### src/rtl/lcd_controller.sv
// Write-only HD44780 sequencer: power-up init, then one byte per
// valid/ready handshake with setup/pulse/hold/exec timing on the E strobe.
module lcd_controller #(
    parameter int unsigned POWERUP_CYCLES = 375000,
    parameter int unsigned SETUP_CYCLES   = 2,
    parameter int unsigned PULSE_CYCLES   = 6,
    parameter int unsigned HOLD_CYCLES    = 2,
    parameter int unsigned EXEC_CYCLES    = 1000,
    parameter int unsigned CLEAR_CYCLES   = 41000
) (
    input  logic       clk,
    input  logic       rst,
    input  logic       req_valid,
    output logic       req_ready,
    input  logic       req_rs,
    input  logic [7:0] req_data,
    output logic       init_done,
    output logic       lcd_rs,
    output logic       lcd_rw,
    output logic       lcd_e,
    output logic [7:0] lcd_data
);

    localparam int unsigned MAX_A =
        (POWERUP_CYCLES > CLEAR_CYCLES) ? POWERUP_CYCLES : CLEAR_CYCLES;
    localparam int unsigned MAX_B =
        (EXEC_CYCLES > PULSE_CYCLES) ? EXEC_CYCLES : PULSE_CYCLES;
    localparam int unsigned MAX_C =
        (SETUP_CYCLES > HOLD_CYCLES) ? SETUP_CYCLES : HOLD_CYCLES;
    localparam int unsigned MAX_AB = (MAX_A > MAX_B) ? MAX_A : MAX_B;
    localparam int unsigned MAX_ALL = (MAX_AB > MAX_C) ? MAX_AB : MAX_C;
    localparam int unsigned CW = $clog2(MAX_ALL) + 1;

    localparam logic [CW-1:0] POWERUP_LD = CW'(POWERUP_CYCLES - 1);
    localparam logic [CW-1:0] SETUP_LD   = CW'(SETUP_CYCLES - 1);
    localparam logic [CW-1:0] PULSE_LD   = CW'(PULSE_CYCLES - 1);
    localparam logic [CW-1:0] HOLD_LD    = CW'(HOLD_CYCLES - 1);
    localparam logic [CW-1:0] EXEC_LD    = CW'(EXEC_CYCLES - 1);
    localparam logic [CW-1:0] CLEAR_LD   = CW'(CLEAR_CYCLES - 1);

    if (POWERUP_CYCLES < 1 || SETUP_CYCLES < 1 || PULSE_CYCLES < 1 ||
        HOLD_CYCLES < 1 || EXEC_CYCLES < 1 || CLEAR_CYCLES < 1)
    begin : g_param_check
        $error("lcd_controller: every cycle parameter must be >= 1");
    end

    typedef enum logic [2:0] {
        ST_POWERUP,
        ST_INIT_LOAD,
        ST_IDLE,
        ST_SETUP,
        ST_PULSE,
        ST_HOLD,
        ST_WAIT
    } state_t;

    state_t        state;
    state_t        state_n;
    logic [CW-1:0] cnt;
    logic [CW-1:0] cnt_n;
    logic          cnt_zero;
    logic [1:0]    init_idx;
    logic          init_last;
    logic [7:0]    init_cmd;
    logic          load_init;
    logic          load_req;
    logic          set_done;
    logic          is_clear;

    assign lcd_rw   = 1'b0;
    assign cnt_zero = (cnt == '0);

    // Clear and return-home need the long execution wait.
    assign is_clear = !lcd_rs &&
        (lcd_data[7:1] == 7'b0000000 || lcd_data[7:1] == 7'b0000001);

    always_comb begin
        init_cmd = 8'h38;
        unique case (init_idx)
            2'd0: init_cmd = 8'h38;
            2'd1: init_cmd = 8'h0C;
            2'd2: init_cmd = 8'h01;
            2'd3: init_cmd = 8'h06;
            default: init_cmd = 8'h38;
        endcase
    end

    always_ff @(posedge clk) begin
        if (rst) begin
            state <= ST_POWERUP;
            cnt   <= POWERUP_LD;
        end else begin
            state <= state_n;
            cnt   <= cnt_n;
        end
    end

    always_comb begin
        state_n   = state;
        cnt_n     = cnt;
        load_init = 1'b0;
        load_req  = 1'b0;
        set_done  = 1'b0;
        req_ready = 1'b0;
        unique case (state)
            ST_POWERUP: begin
                if (cnt_zero) begin
                    state_n = ST_INIT_LOAD;
                end else begin
                    cnt_n = cnt - CW'(1);
                end
            end
            ST_INIT_LOAD: begin
                load_init = 1'b1;
                state_n   = ST_SETUP;
                cnt_n     = SETUP_LD;
            end
            ST_IDLE: begin
                req_ready = 1'b1;
                if (req_valid) begin
                    load_req = 1'b1;
                    state_n  = ST_SETUP;
                    cnt_n    = SETUP_LD;
                end
            end
            ST_SETUP: begin
                if (cnt_zero) begin
                    state_n = ST_PULSE;
                    cnt_n   = PULSE_LD;
                end else begin
                    cnt_n = cnt - CW'(1);
                end
            end
            ST_PULSE: begin
                if (cnt_zero) begin
                    state_n = ST_HOLD;
                    cnt_n   = HOLD_LD;
                end else begin
                    cnt_n = cnt - CW'(1);
                end
            end
            ST_HOLD: begin
                if (cnt_zero) begin
                    state_n = ST_WAIT;
                    cnt_n   = is_clear ? CLEAR_LD : EXEC_LD;
                end else begin
                    cnt_n = cnt - CW'(1);
                end
            end
            ST_WAIT: begin
                if (!cnt_zero) begin
                    cnt_n = cnt - CW'(1);
                end else if (init_done) begin
                    state_n = ST_IDLE;
                end else if (init_last) begin
                    state_n  = ST_IDLE;
                    set_done = 1'b1;
                end else begin
                    state_n = ST_INIT_LOAD;
                end
            end
            default: begin
                state_n = ST_POWERUP;
                cnt_n   = POWERUP_LD;
            end
        endcase
    end

    // E is registered from the next state so the pin never glitches.
    always_ff @(posedge clk) begin
        if (rst) begin
            lcd_e     <= 1'b0;
            lcd_rs    <= 1'b0;
            lcd_data  <= 8'h00;
            init_idx  <= 2'd0;
            init_last <= 1'b0;
            init_done <= 1'b0;
        end else begin
            lcd_e <= (state_n == ST_PULSE);
            if (set_done) begin
                init_done <= 1'b1;
            end
            if (load_init) begin
                lcd_rs    <= 1'b0;
                lcd_data  <= init_cmd;
                init_idx  <= init_idx + 2'd1;
                init_last <= (init_idx == 2'd3);
            end
            if (load_req) begin
                lcd_rs   <= req_rs;
                lcd_data <= req_data;
            end
        end
    end

endmodule
### config.mk
export PLATFORM = asap7
export DESIGN_NAME = lcd_controller
export DESIGN_NICKNAME = d
export VERILOG_FILES = /design/src/rtl/lcd_controller.sv
export SDC_FILE = /design/constraint.sdc
export NUM_CORES = 1
export LEC_CHECK = 0
export BUFFER_PORTS_ARGS = -buffer_cell BUFx2_ASAP7_75t_R
export CORE_MARGIN = 0.75
export CORE_UTILIZATION = 61
export CORNER = TC
export CTS_BUF_LIST = BUFx2_ASAP7_75t_R
export CTS_CLUSTER_SIZE = 8
export DETAILED_ROUTE_END_ITERATION = 10
export PLACE_DENSITY = 0.81
export SYNTH_ARGS = -nofsm -noshare
export SYNTH_HDL_FRONTEND = slang
export SYNTH_SLANG_ARGS = --single-unit
### constraint.sdc
# times in ps, capacitances in fF
create_clock -name clk -period 315 [get_ports clk]
set_input_delay 31.5 -clock clk [delete_from_list [all_inputs] [get_ports clk]]
set_output_delay 31.5 -clock clk [all_outputs]
set_load 2 [all_outputs]
* After elaboration in Yosys (flattened, before gate mapping)
Cells that the tools add are included.
** Storage, ports and cells
- Logic and storage cells :: 62
- Output and inout bits :: 13
- Flip-flop bits (word level) :: 37
- Bits of input ports :: 12
** Operators by class
- Reductions and logical operators :: 10
- $add $sub $neg :: 2
- Equal/unequal tests :: 13
- Mux-type cells :: 29
** Operator list (number)
- one-hot mux 20 bit (6 select lines) :: 1
- 2-to-1 mux 20 bit :: 5
- one-hot mux 8 bit (4 select lines) :: 1
- one-hot mux 3 bit (7 select lines) :: 1
- zero test 20 bit :: 1
- subtractor 20 x 1 -> 20 bit (second input constant) :: 1
- 2-to-1 mux 3 bit :: 6
- 2-to-1 mux 16 bit :: 1
- 2-to-1 mux 8 bit :: 2
- == test 3 bit (second input constant) :: 4
- 2-to-1 mux 1 bit :: 10
- == test 7 x 1 -> 1 bit (second input constant) :: 1
- zero test 7 bit :: 1
- == test 3 x 2 -> 1 bit (second input constant) :: 2
- == test 2 bit (second input constant) :: 2
- 2-to-1 mux 2 bit :: 2
- != test 2 bit (second input constant) :: 2
- == test 3 x 1 -> 1 bit (second input constant) :: 1
- zero test 3 bit :: 1
- adder 2 x 1 -> 2 bit (second input constant) :: 1
- == test 2 x 1 -> 1 bit (second input constant) :: 1
- zero test 2 bit :: 1
- AND reduction 2 bit :: 1
- nonzero test 2 bit :: 1
- other kinds (4) :: 4

* Logic depth before layout (Yosys ltp)
Gate-level depths: netlist (run 1).
- Depth in word-level cells :: 6
- Gate-level depth with buffers :: 8
- Gate-level depth less buffers :: 5

* Least setup slack after synthesis (run 1)
Ideal clock, no wire load.
- Kind :: flip-flop to flip-flop
- From :: reg cnt[2]
- To :: reg cnt[10]
- Required time :: 294.7 ps
- Library setup time :: 20.3 ps
- Arrival time :: 267.3 ps
- Cell stages (with the launch flop) :: 7
- Path buffers :: 1
- Setup slack :: 27.4 ps
- Clock period less this slack :: 287.6 ps
- Path through :: DFFHQNx1 -> AND5x2 -> AND2x4 -> AO32x1 -> BUFx4f -> OA31x2 -> AND3x1
** Between the ends
- Longest elaborated chain between the ends :: 3
- Elaborated cells between the ends (all ways) :: 9
- Those cells by class :: add/sub: 1; eq/ne: 1; mux: 5; reduce/logical: 2
** RTL lines
- start: declaration :: line 59 : logic [CW-1:0] cnt;
- start signal: assignment :: line 94 : cnt <= cnt_n;
- subtractor 20 x 1 -> 20 bit / zero test 20 bit (equally long branches)
- 2-to-1 mux 20 bit (tied with other cells) :: line 127 : if (cnt_zero) begin
- one-hot mux 20 bit (6 select lines) / AND reduction 2 bit (equally long branches)
Parallel ways exist; a longest one is shown, timed or not. The select of a mux whose other input is x is not followed.
A chain may end at the register's enable or synchronous reset.

* Final worst setup path (run 1)
- From :: reg cnt[1]
- To :: reg cnt[9]
Same word-level chain as after synthesis.

==> results.py, run 1 <==
metrics = {
    "final_layout": {
        "fillCellCount": 304,
        "antenna_cells": 0,
        "seq_area_um2": 10.79,
        "postLayoutCellArea_um2": 40.34,
        "multiInputGateArea_um2": 21.42,
        "synthToLayoutAreaGrowth_pct": 13.26,
        "drive_gt1_share_pct": 35.28,
        "finalNetCount": 337,
        "final_cell_count_no_fill": 382,
    },
    "synthesis": {
        "synth_area_um2": 35.62,
        "seq_area_frac_synth_pct": 30.29,
        "synth_cells": 284,
        "synth.distinct_cells": 41,
        "async_flop_share_pct": 0,
        "synthTopCellsByArea": "DFFHQNx1 (30%), NAND2x1 (5.6%), AND3x1 (5.2%)",
        "yosys_warnings": 1,
        "synth_top_area_share_pct": 30.29,
        "syn-num-nets": 296,
        "ys_ff_latch": 37,
        "syn_area_per_cell_um2": 0.1254,
        "synth_top_cell_by_area": "DFFHQNx1",
        "synth_ff_type": "DFFHQNx1",
    },
    "placement": {
        "post_dp_cell_area_um2": 39.41,
        "dp.cells": 369,
        "io_buffer_count": 23,
        "place.gp.congestion": 0.5734,
        "hpwl_um": 530,
    },
    "grt": {
        "overflow": 0,
        "grt_max_degree": 16,
        "use_m4_pct": 2.685,
        "busiest_layer": "M2",
        "grt_usage_pct": 10.60,
        "grt_pass1_wl_um": 1153,
        "grt_pass1_vias": 2529,
        "global_route.usage.m2_pct": 24.15,
        "m3_usage_pct": 21.33,
    },
    "die": {
        "core_area_um2": 57.56,
        "ioPinCount": 25,
        "fp.dieW_um": 9.141,
        "die_area_um2": 83.56,
        "dieHeight_um": 9.141,
        "rows": 28,
        "start_util_pct": 61.88,
    },
    "critical_path": {
        "path_max_fanout": 7,
        "worstPathArrival_ps": 348,
        "required_ps": 369,
        "startpoint_type": "flip-flop",
        "r2r_slack_ps": 21,
        "critPathCaptureType": "flip-flop",
        "critPathKind": "flip-flop to flip-flop",
    },
    "sta": {
        "max_freq_ghz": 3.400,
        "finalHoldViolations": 0,
        "setup-tns-final_ps": 0,
        "holdWs_ps": 4.680,
        "finalSetupViolations": 0,
        "tightestPinTransition_ps": 101.9,
        "rsz0062_at_grt": "false",
        "drv_slew": 0,
        "min_period_over_period_pct": 93.38,
        "relSlewSlack_pct": 68.17,
        "fin_crit_ps": 294.2,
        "fin_skew_ps": 5.245,
    },
    "drt": {
        "initialDrtViolationCount": 77,
        "wl_um": 709,
        "wire_per_inst_um": 1.856,
        "avgViaCountPerCell": 7.325,
        "ant_nets": 0,
        "drcViolationCount": 0,
        "firstDrtPassIters": 4,
        "vias": 2798,
    },
    "clock_network": {
        "root_buffer": "BUFx2",
        "clkTransAtPathRegs_ps": 37,
        "holdBufCountCts": 5,
        "cts_made_buffers": 5,
        "clock-sinks": 37,
        "clock_latency_ps": 54,
        "cts.repair.resized": 0,
        "cts_tree": "built",
        "htreeDepth": 2,
        "cts_buffer_depth": 2,
        "cts_setup_buffers": 0,
    },
    "power_and_ir_drop": {
        "powerDensity_nw_per_um2": 5535,
        "leakagePower_nw": 41.41,
        "ir_worst_vdd_uv": 1730,
    },
    "run_status": {
        "status": "completed",
    },
    "hold_path": {
        "hp-class": "input port to flip-flop",
    },
    "run": {
        "max_cap_viol_count": 0,
    },
}
-- logic make-up (layout without fill, tap and decap cells) --
group | count (synthesis) | in the layout | synth area share, %
buffers and inverters | 57 | 99 | 9.456
AOI/OAI and AO/OA | 70 | 70 | 26.32
and+or+nand+nor | 113 | 113 | 31.11
DFF | 37 | 37 | 30.29
other | 1 | 1 | 0.1228
xor gates and xnor gates | 6 | 6 | 2.702
-- path summary, 6_finish.rpt --
check,cells past startpoint,from,endpoint
worst max register to register,6,cnt[1],cnt[9]
worst max-delay path,6,cnt[1],cnt[9]
worst min-delay path,2,req_data[0],lcd_data[0]
worst min register to register,2,lcd_data[7],lcd_data[7]
-- registers in the layout, indices dropped and copies added (netlist names) --
name,count
cnt,20
lcd_data,8
state,3
init_idx,2
init_done,1
init_last,1
lcd_e,1
lcd_rs,1
-- report_power, final --
group / internal (mW) / switching [mW]
registers: 0.139 / 0.000823
clock network: 0.0214 / 0.0481
logic: 0.00671 / 0.00762
-- area by class of cell --
| cell class | count | area share (%) |
|---|---|---|
| clock buffers | 6 | 1.084 |
| clock inverters | 2 | 0.3253 |
| inverters | 39 | 4.337 |
| multi-input cells | 189 | 53.09 |
| flip-flops and latches | 37 | 26.74 |
| well taps | 56 | 4.048 |
| tie cells | 1 | 0.1084 |
| repair buffers | 52 | 10.26 |
-- metrics by stage --
step                      power, mW  worst slack (ps)  util, %
after detailed placement     0.1589             27.10    68.47
final                        0.2233             20.84    70.09
after CTS                    0.2234             23.26    70.09
after global routing         0.2279             11.68    70.09
after floorplan              0.1537             27.42        -
after global placement       0.1588             28.12    68.47
-- critical path, cell delays in order, from the launching register on --
cell and delay [ps]:
DFFHQNx1 70, AND5x2 54, NAND2x2 19, OR4x1 57
BUFx3 33, AO32x1 29, AO221x1 31
-- cell usage in the layout, fill, tap and decap left out, types with 3 or more instances in the layout --
cell       n
NOR2x1     8
INVx1     38
XNOR2x2    5
NAND3x1    3
AND3x1    21
AO211x2    3
OAI21x1    6
AOI21x1    6
AO32x1     5
OR2x2      3
OR4x1      7
DFFHQNx1  37
NAND2x1   23
OA21x2     6
BUFx2     34
AO221x1    8
AO31x2     7
OA211x2   10
OR3x1     13
AO21x1    13
AND4x1    13
BUFx3     24
AND2x2    10
-- Yosys cell counts, types with 5 or more instances --
cell / n
AND2x2: 10
AND3x1: 21
AND4x1: 13
AO21x1: 13
AO221x1: 8
AO31x2: 7
AO32x1: 5
AOI21x1: 6
BUFx2: 9
BUFx3: 5
DFFHQNx1: 37
INVx1: 38
NAND2x1: 23
NOR2x1: 8
OA211x2: 10
OA21x2: 6
OAI21x1: 6
OR3x1: 13
OR4x1: 7
XNOR2x2: 5
-- per-layer routing --
layer | routed length [um] | part of all wire, %
M5 | 20 | 2.8
M4 | 69 | 9.7
M2 | 266 | 38
M6 | 0 | 0
M3 | 353 | 50
M7 | 0 | 0
(Power assumes the default switching activity.)
==> run 2: changes to the inputs <==
--- a/config.mk
+++ b/config.mk
@@ -7,12 +7,12 @@
 export LEC_CHECK = 0
 export BUFFER_PORTS_ARGS = -buffer_cell BUFx2_ASAP7_75t_R
 export CORE_MARGIN = 0.75
-export CORE_UTILIZATION = 61
+export CORE_UTILIZATION = 45
 export CORNER = TC
 export CTS_BUF_LIST = BUFx2_ASAP7_75t_R
 export CTS_CLUSTER_SIZE = 8
 export DETAILED_ROUTE_END_ITERATION = 10
-export PLACE_DENSITY = 0.81
+export PLACE_DENSITY = 0.63
 export SYNTH_ARGS = -nofsm -noshare
 export SYNTH_HDL_FRONTEND = slang
 export SYNTH_SLANG_ARGS = --single-unit
==> results.py, run 2 (synthesized netlist as in run 1, its figures left out) <==
metrics = {
    "clock_network": {
        "htreeDepth": 2,
        "cts_tree": "built",
        "root_buffer": "BUFx2",
        "cts_made_buffers": 5,
        "cts_buffer_depth": 2,
        "clock-sinks": 37,
        "cts_setup_buffers": 0,
        "clkTransAtPathRegs_ps": 40,
        "clock_latency_ps": 56,
    },
    "drt": {
        "routed.top_layer": "M5",
        "firstDrtPassIters": 3,
        "wl_m4_um": 56,
        "wl_um": 729,
        "wl_m2_um": 315,
        "avgViaCountPerCell": 7.020,
        "wire_per_inst_um": 1.850,
        "ant_nets": 0,
        "wl_m3_um": 337,
        "initialDrtViolationCount": 55,
        "drcViolationCount": 0,
        "vias": 2766,
    },
    "power_and_ir_drop": {
        "intPower_uw": 164.8,
        "p_switching_uw": 59.51,
        "p_comb_share_pct": 6.4,
        "seqPwrFrac_pct": 62.1,
        "powerDensity_nw_per_um2": 5476,
        "switching_share_pct": 26.52,
        "ir_worst_vdd_uv": 1991,
        "power_frac_clock_pct": 31.5,
        "leakagePower_nw": 42.28,
    },
    "die": {
        "rows": 32,
        "die_area_um2": 108.1,
        "core_area_um2": 76.52,
        "ioPinCount": 25,
        "start_util_pct": 46.55,
        "fp.dieW_um": 10.40,
        "dieHeight_um": 10.40,
    },
    "sta": {
        "setup-tns-final_ps": 0,
        "min_period_over_period_pct": 96.18,
        "finalSetupViolations": 0,
        "finalHoldViolations": 0,
        "fin_skew_ps": 6.030,
        "relSlewSlack_pct": 67.32,
        "drv_slew": 0,
        "max_freq_ghz": 3.301,
        "fin_crit_ps": 303.0,
        "holdWs_ps": 9.086,
        "setup_ws_ps": 12.05,
        "tightestPinTransition_ps": 104.6,
        "rsz0062_at_grt": "false",
    },
    "grt": {
        "grt_pass1_vias": 2523,
        "overflow": 0,
        "grt_usage_pct": 8.337,
        "grt_max_degree": 21,
        "grt_pass1_wl_um": 1166,
    },
    "run_status": {
        "status": "completed",
    },
    "final_layout": {
        "postLayoutCellArea_um2": 40.97,
        "antenna_cells": 0,
        "final_common_cell": "INVx1",
        "largest_reg_flops": 20,
        "reg.largest.list": "cnt (20), lcd_data (8), state (3)",
        "synthToLayoutAreaGrowth_pct": 15.02,
        "finalNetCount": 341,
        "final_util_pct": 53.54,
        "drive_gt1_share_pct": 36.06,
        "top_register": "cnt",
        "layout_common_cells": "INVx1 (38), DFFHQNx1 (37), BUFx2 (34), BUFx3 (26), NAND2x1 (23)",
    },
    "critical_path": {
        "required_ps": 370,
        "critPathCaptureType": "flip-flop",
        "critPathKind": "flip-flop to flip-flop",
        "reg2reg_to": "cnt[19]",
        "r2r_slack_ps": 12,
        "worstPathArrival_ps": 357,
        "rr_worst_depth": 7,
        "rr_startpoint": "state[1]",
        "startpoint_type": "flip-flop",
        "path_max_fanout": 10,
    },
    "placement": {
        "place.gp.congestion": 0.5549,
        "place_ws_ps": 20.69,
        "post_dp_cell_area_um2": 39.96,
        "hpwl_um": 536.8,
        "io_buffer_count": 23,
    },
    "hold_path": {
        "min_delay_path_depth": 4,
        "hold_start": "req_data[4]",
        "hp-class": "input port to flip-flop",
        "min_to": "lcd_data[4]",
    },
    "run": {
        "max_cap_viol_count": 0,
    },
}
run 2: stage by stage:
step	std cells	power (mW)
global placement	380	0.1588
detailed placement	380	0.1588
global route	394	0.2303
finish	394	0.2244
floorplan	284	0.1537
CTS	393	0.2253
run 2: repair_timing:
item / 4_1_cts / 5_1_grt
hold buffers: 5 / 1
resized for setup: 0 / 0
endpoints found under the hold margin: 5 / 1
setup endpoints to repair: 0 / 0
run 2: worst max-delay path, stage by stage, from the launching register on:
cell,delay (ps)
DFFHQNx1,64
BUFx3,36
INVx4,20
AND3x1,38
AOI21x1,33
BUFx3,37
OA211x2,39
OA211x2,32
run 2: worst max path at each step:
stage                   from      end  slack (ps)
floorplan             cnt[2]  cnt[10]          27
global placement      cnt[1]   cnt[3]          24
detailed placement  state[1]  cnt[19]          21
CTS                 state[1]  cnt[19]          15
global route          cnt[1]   cnt[3]           6
finish              state[1]  cnt[19]          12
run 2: area by class of cell:
cell class / instances / area [um2]
Fill cell: 408 / 35.55
Inverter: 39 / 1.750
Clock buffer: 5 / 0.3645
Clock inverter: 3 / 0.2041
Tie cell: 1 / 0.04374
Timing Repair Buffer: 56 / 4.534
Sequential cell: 37 / 10.79
Tap cell: 64 / 1.866
Multi-Input combinational cell: 189 / 21.42
run 2: routing by layer:
layer	global-route usage, %	vias up
M5	2.120	0
M3	15.63	132
M4	1.997	24
M7	0	-
M6	0	0
M1	-	1102
M2	20.76	1508
run 2: power groups by stage:
stage / logic, mW / clock network (mW) / registers (mW)
final: 0.0143 / 0.0707 / 0.139
after global placement: 0.0131 / 0 / 0.146
after global routing: 0.0151 / 0.0758 / 0.139
after CTS: 0.0141 / 0.0719 / 0.139
after detailed placement: 0.0131 / 0 / 0.146
after floorplan: 0.00758 / 0 / 0.146
==> run 3: changes to the inputs <==
--- a/config.mk
+++ b/config.mk
@@ -13,6 +13,7 @@
 export CTS_CLUSTER_SIZE = 8
 export DETAILED_ROUTE_END_ITERATION = 10
 export PLACE_DENSITY = 0.63
+export SETUP_SLACK_MARGIN = 15.0
 export SYNTH_ARGS = -nofsm -noshare
 export SYNTH_HDL_FRONTEND = slang
 export SYNTH_SLANG_ARGS = --single-unit
==> results.py, run 3 (synthesized netlist as in run 1, its figures left out) <==
metrics = {
    "critical_path": {
        "rr_startpoint": "state[1]",
        "crit_chain": "BUFx4f, INVx4, AND3x1, AO32x1, BUFx6f, AO32x1, AO221x1",
        "cpMostUsedCell": "AO32x1",
        "required_ps": 356,
        "max_stage_delay_ps": 66,
        "r2r_slack_ps": 23,
        "startpoint_type": "flip-flop",
        "worstPathArrival_ps": 333,
        "critPathCaptureType": "flip-flop",
        "path_max_fanout": 20,
        "slowest_stage": "DFFHQNx1",
        "rr_worst_depth": 7,
        "cp-startpoint": "state[1]",
        "critPathKind": "flip-flop to flip-flop",
        "reg2reg_to": "cnt[8]",
    },
    "sta": {
        "min_period_over_period_pct": 92.63,
        "max_freq_ghz": 3.427,
        "finalHoldViolations": 0,
        "fin_crit_ps": 291.8,
        "tightestPinTransition_ps": 103.5,
        "relSlewSlack_pct": 67.65,
        "rsz0062_at_grt": "false",
        "fin_skew_ps": 5.477,
        "setup-tns-final_ps": 0,
        "finalSetupViolations": 0,
        "holdWs_ps": 9.294,
        "drv_slew": 0,
    },
    "final_layout": {
        "largest_reg_flops": 20,
        "drive_gt1_share_pct": 37.43,
        "final_util_pct": 54.15,
        "antenna_cells": 0,
        "synthToLayoutAreaGrowth_pct": 16.33,
        "final_common_cell": "INVx1",
        "fillCellCount": 402,
        "finalNetCount": 345,
        "top_register": "cnt",
        "layout_common_cells": "INVx1 (38), DFFHQNx1 (37), BUFx2 (34), BUFx3 (28), NAND2x1 (23)",
        "reg.largest.list": "cnt (20), lcd_data (8), state (3)",
    },
    "clock_network": {
        "clock-sinks": 37,
        "cts_made_buffers": 5,
        "htreeDepth": 2,
        "root_buffer": "BUFx2",
        "cts_buffer_depth": 2,
        "clkTransAtPathRegs_ps": 40,
        "cts_tree": "built",
        "clock_latency_ps": 55,
    },
    "power_and_ir_drop": {
        "ir_worst_vdd_uv": 1996,
        "leakagePower_nw": 43.41,
        "powerDensity_nw_per_um2": 5431,
    },
    "grt": {
        "overflow": 0,
        "grt_usage_pct": 8.344,
        "grt_max_degree": 21,
        "grt_pass1_wl_um": 1169,
        "grt_pass1_vias": 2535,
    },
    "hold_path": {
        "min_to": "lcd_data[2]",
        "hp-class": "input port to flip-flop",
        "min_delay_path_depth": 4,
        "hold_start": "req_data[2]",
    },
    "die": {
        "ioPinCount": 25,
        "rows": 32,
        "core_area_um2": 76.52,
        "dieHeight_um": 10.40,
        "fp.dieW_um": 10.40,
        "start_util_pct": 46.55,
        "die_area_um2": 108.1,
    },
    "drt": {
        "firstDrtPassIters": 3,
        "drcViolationCount": 0,
        "wire_per_inst_um": 1.827,
        "ant_nets": 0,
        "wl_m3_um": 335,
        "wl_m2_um": 309,
        "avgViaCountPerCell": 6.942,
        "wl_m4_um": 63,
        "initialDrtViolationCount": 59,
        "wl_um": 727,
        "vias": 2763,
    },
    "run": {
        "max_cap_viol_count": 0,
    },
    "placement": {
        "hpwl_um": 536.8,
        "place.gp.congestion": 0.5549,
        "io_buffer_count": 23,
    },
    "run_status": {
        "status": "completed",
    },
}
## run 3: cell types whose count changed in the layout (fill, tap and decap cells not counted)
cell	change
OR4x1	-1
AND3x2	+1
AND3x1	-1
BUFx6f	+1
BUFx3	+2
OR4x2	+1
BUFx4f	+1
## run 3: metrics by stage
stage                     setup slack, ps  total power, mW  cell area (um2)  std cells
after detailed placement            20.69           0.1588            39.96        380
after floorplan                     27.42           0.1537            35.62        284
after global placement              23.71           0.1588            39.96        380
after global routing                15.55           0.2307            41.44        398
after CTS                           17.92           0.2253            41.13        395
final                               23.21           0.2250            41.44        398
## run 3: metal layers
layer / vias to the layer above / track usage (%) / part of all wire [%]
M1: 1110 / - / -
M2: 1496 / 20.69 / 43
M3: 134 / 15.72 / 46
M4: 23 / 1.997 / 8.7
M5: 0 / 2.120 / 2.6
M6: 0 / 0 / 0
M7: - / 0 / 0
## run 3: timing repair
item | 4_1_cts | 5_1_grt
pin swaps | 0 | 1
gates resized for setup | 0 | 3
setup buffers | 2 | 2
endpoints found under the hold margin | 5 | 1
setup endpoints to repair | 1 | 10
hold buffers | 5 | 1
## run 3: worst max path at each step
stage / cells after the start / endpoint / slack, ps
after floorplan: 6 / cnt[10] / 27
after global routing: 6 / cnt[8] / 16
after CTS: 6 / cnt[3] / 18
after detailed placement: 7 / cnt[19] / 21
after global placement: 6 / cnt[3] / 24
final: 7 / cnt[8] / 23
## run 3: final cells by class
class	count	area, um2	area share [%]
multi-input cells	189	21.45	51.76
flip-flops and latches	37	10.79	26.04
repair buffers	60	4.972	12.00
well taps	64	1.866	4.504
inverters	39	1.750	4.222
clock buffers	5	0.3645	0.8797
clock inverters	3	0.2041	0.4926
tie cells	1	0.04374	0.1056
## run 3: report_power, final
| part | total (mW) | switching (mW) | internal, mW |
|---|---|---|---|
| clock | 0.0709 | 0.0515 | 0.0195 |
| sequential | 0.139 | 0.000767 | 0.138 |
| combinational | 0.0148 | 0.00757 | 0.00724 |
## run 3: critical path, delay by kind of cell (launching register included)
family	cells	cell delay (ps)
AOI/OAI and AO/OA	3	94
buffers and inverters	3	81
DFF	1	66
and+or+nand+nor	1	28
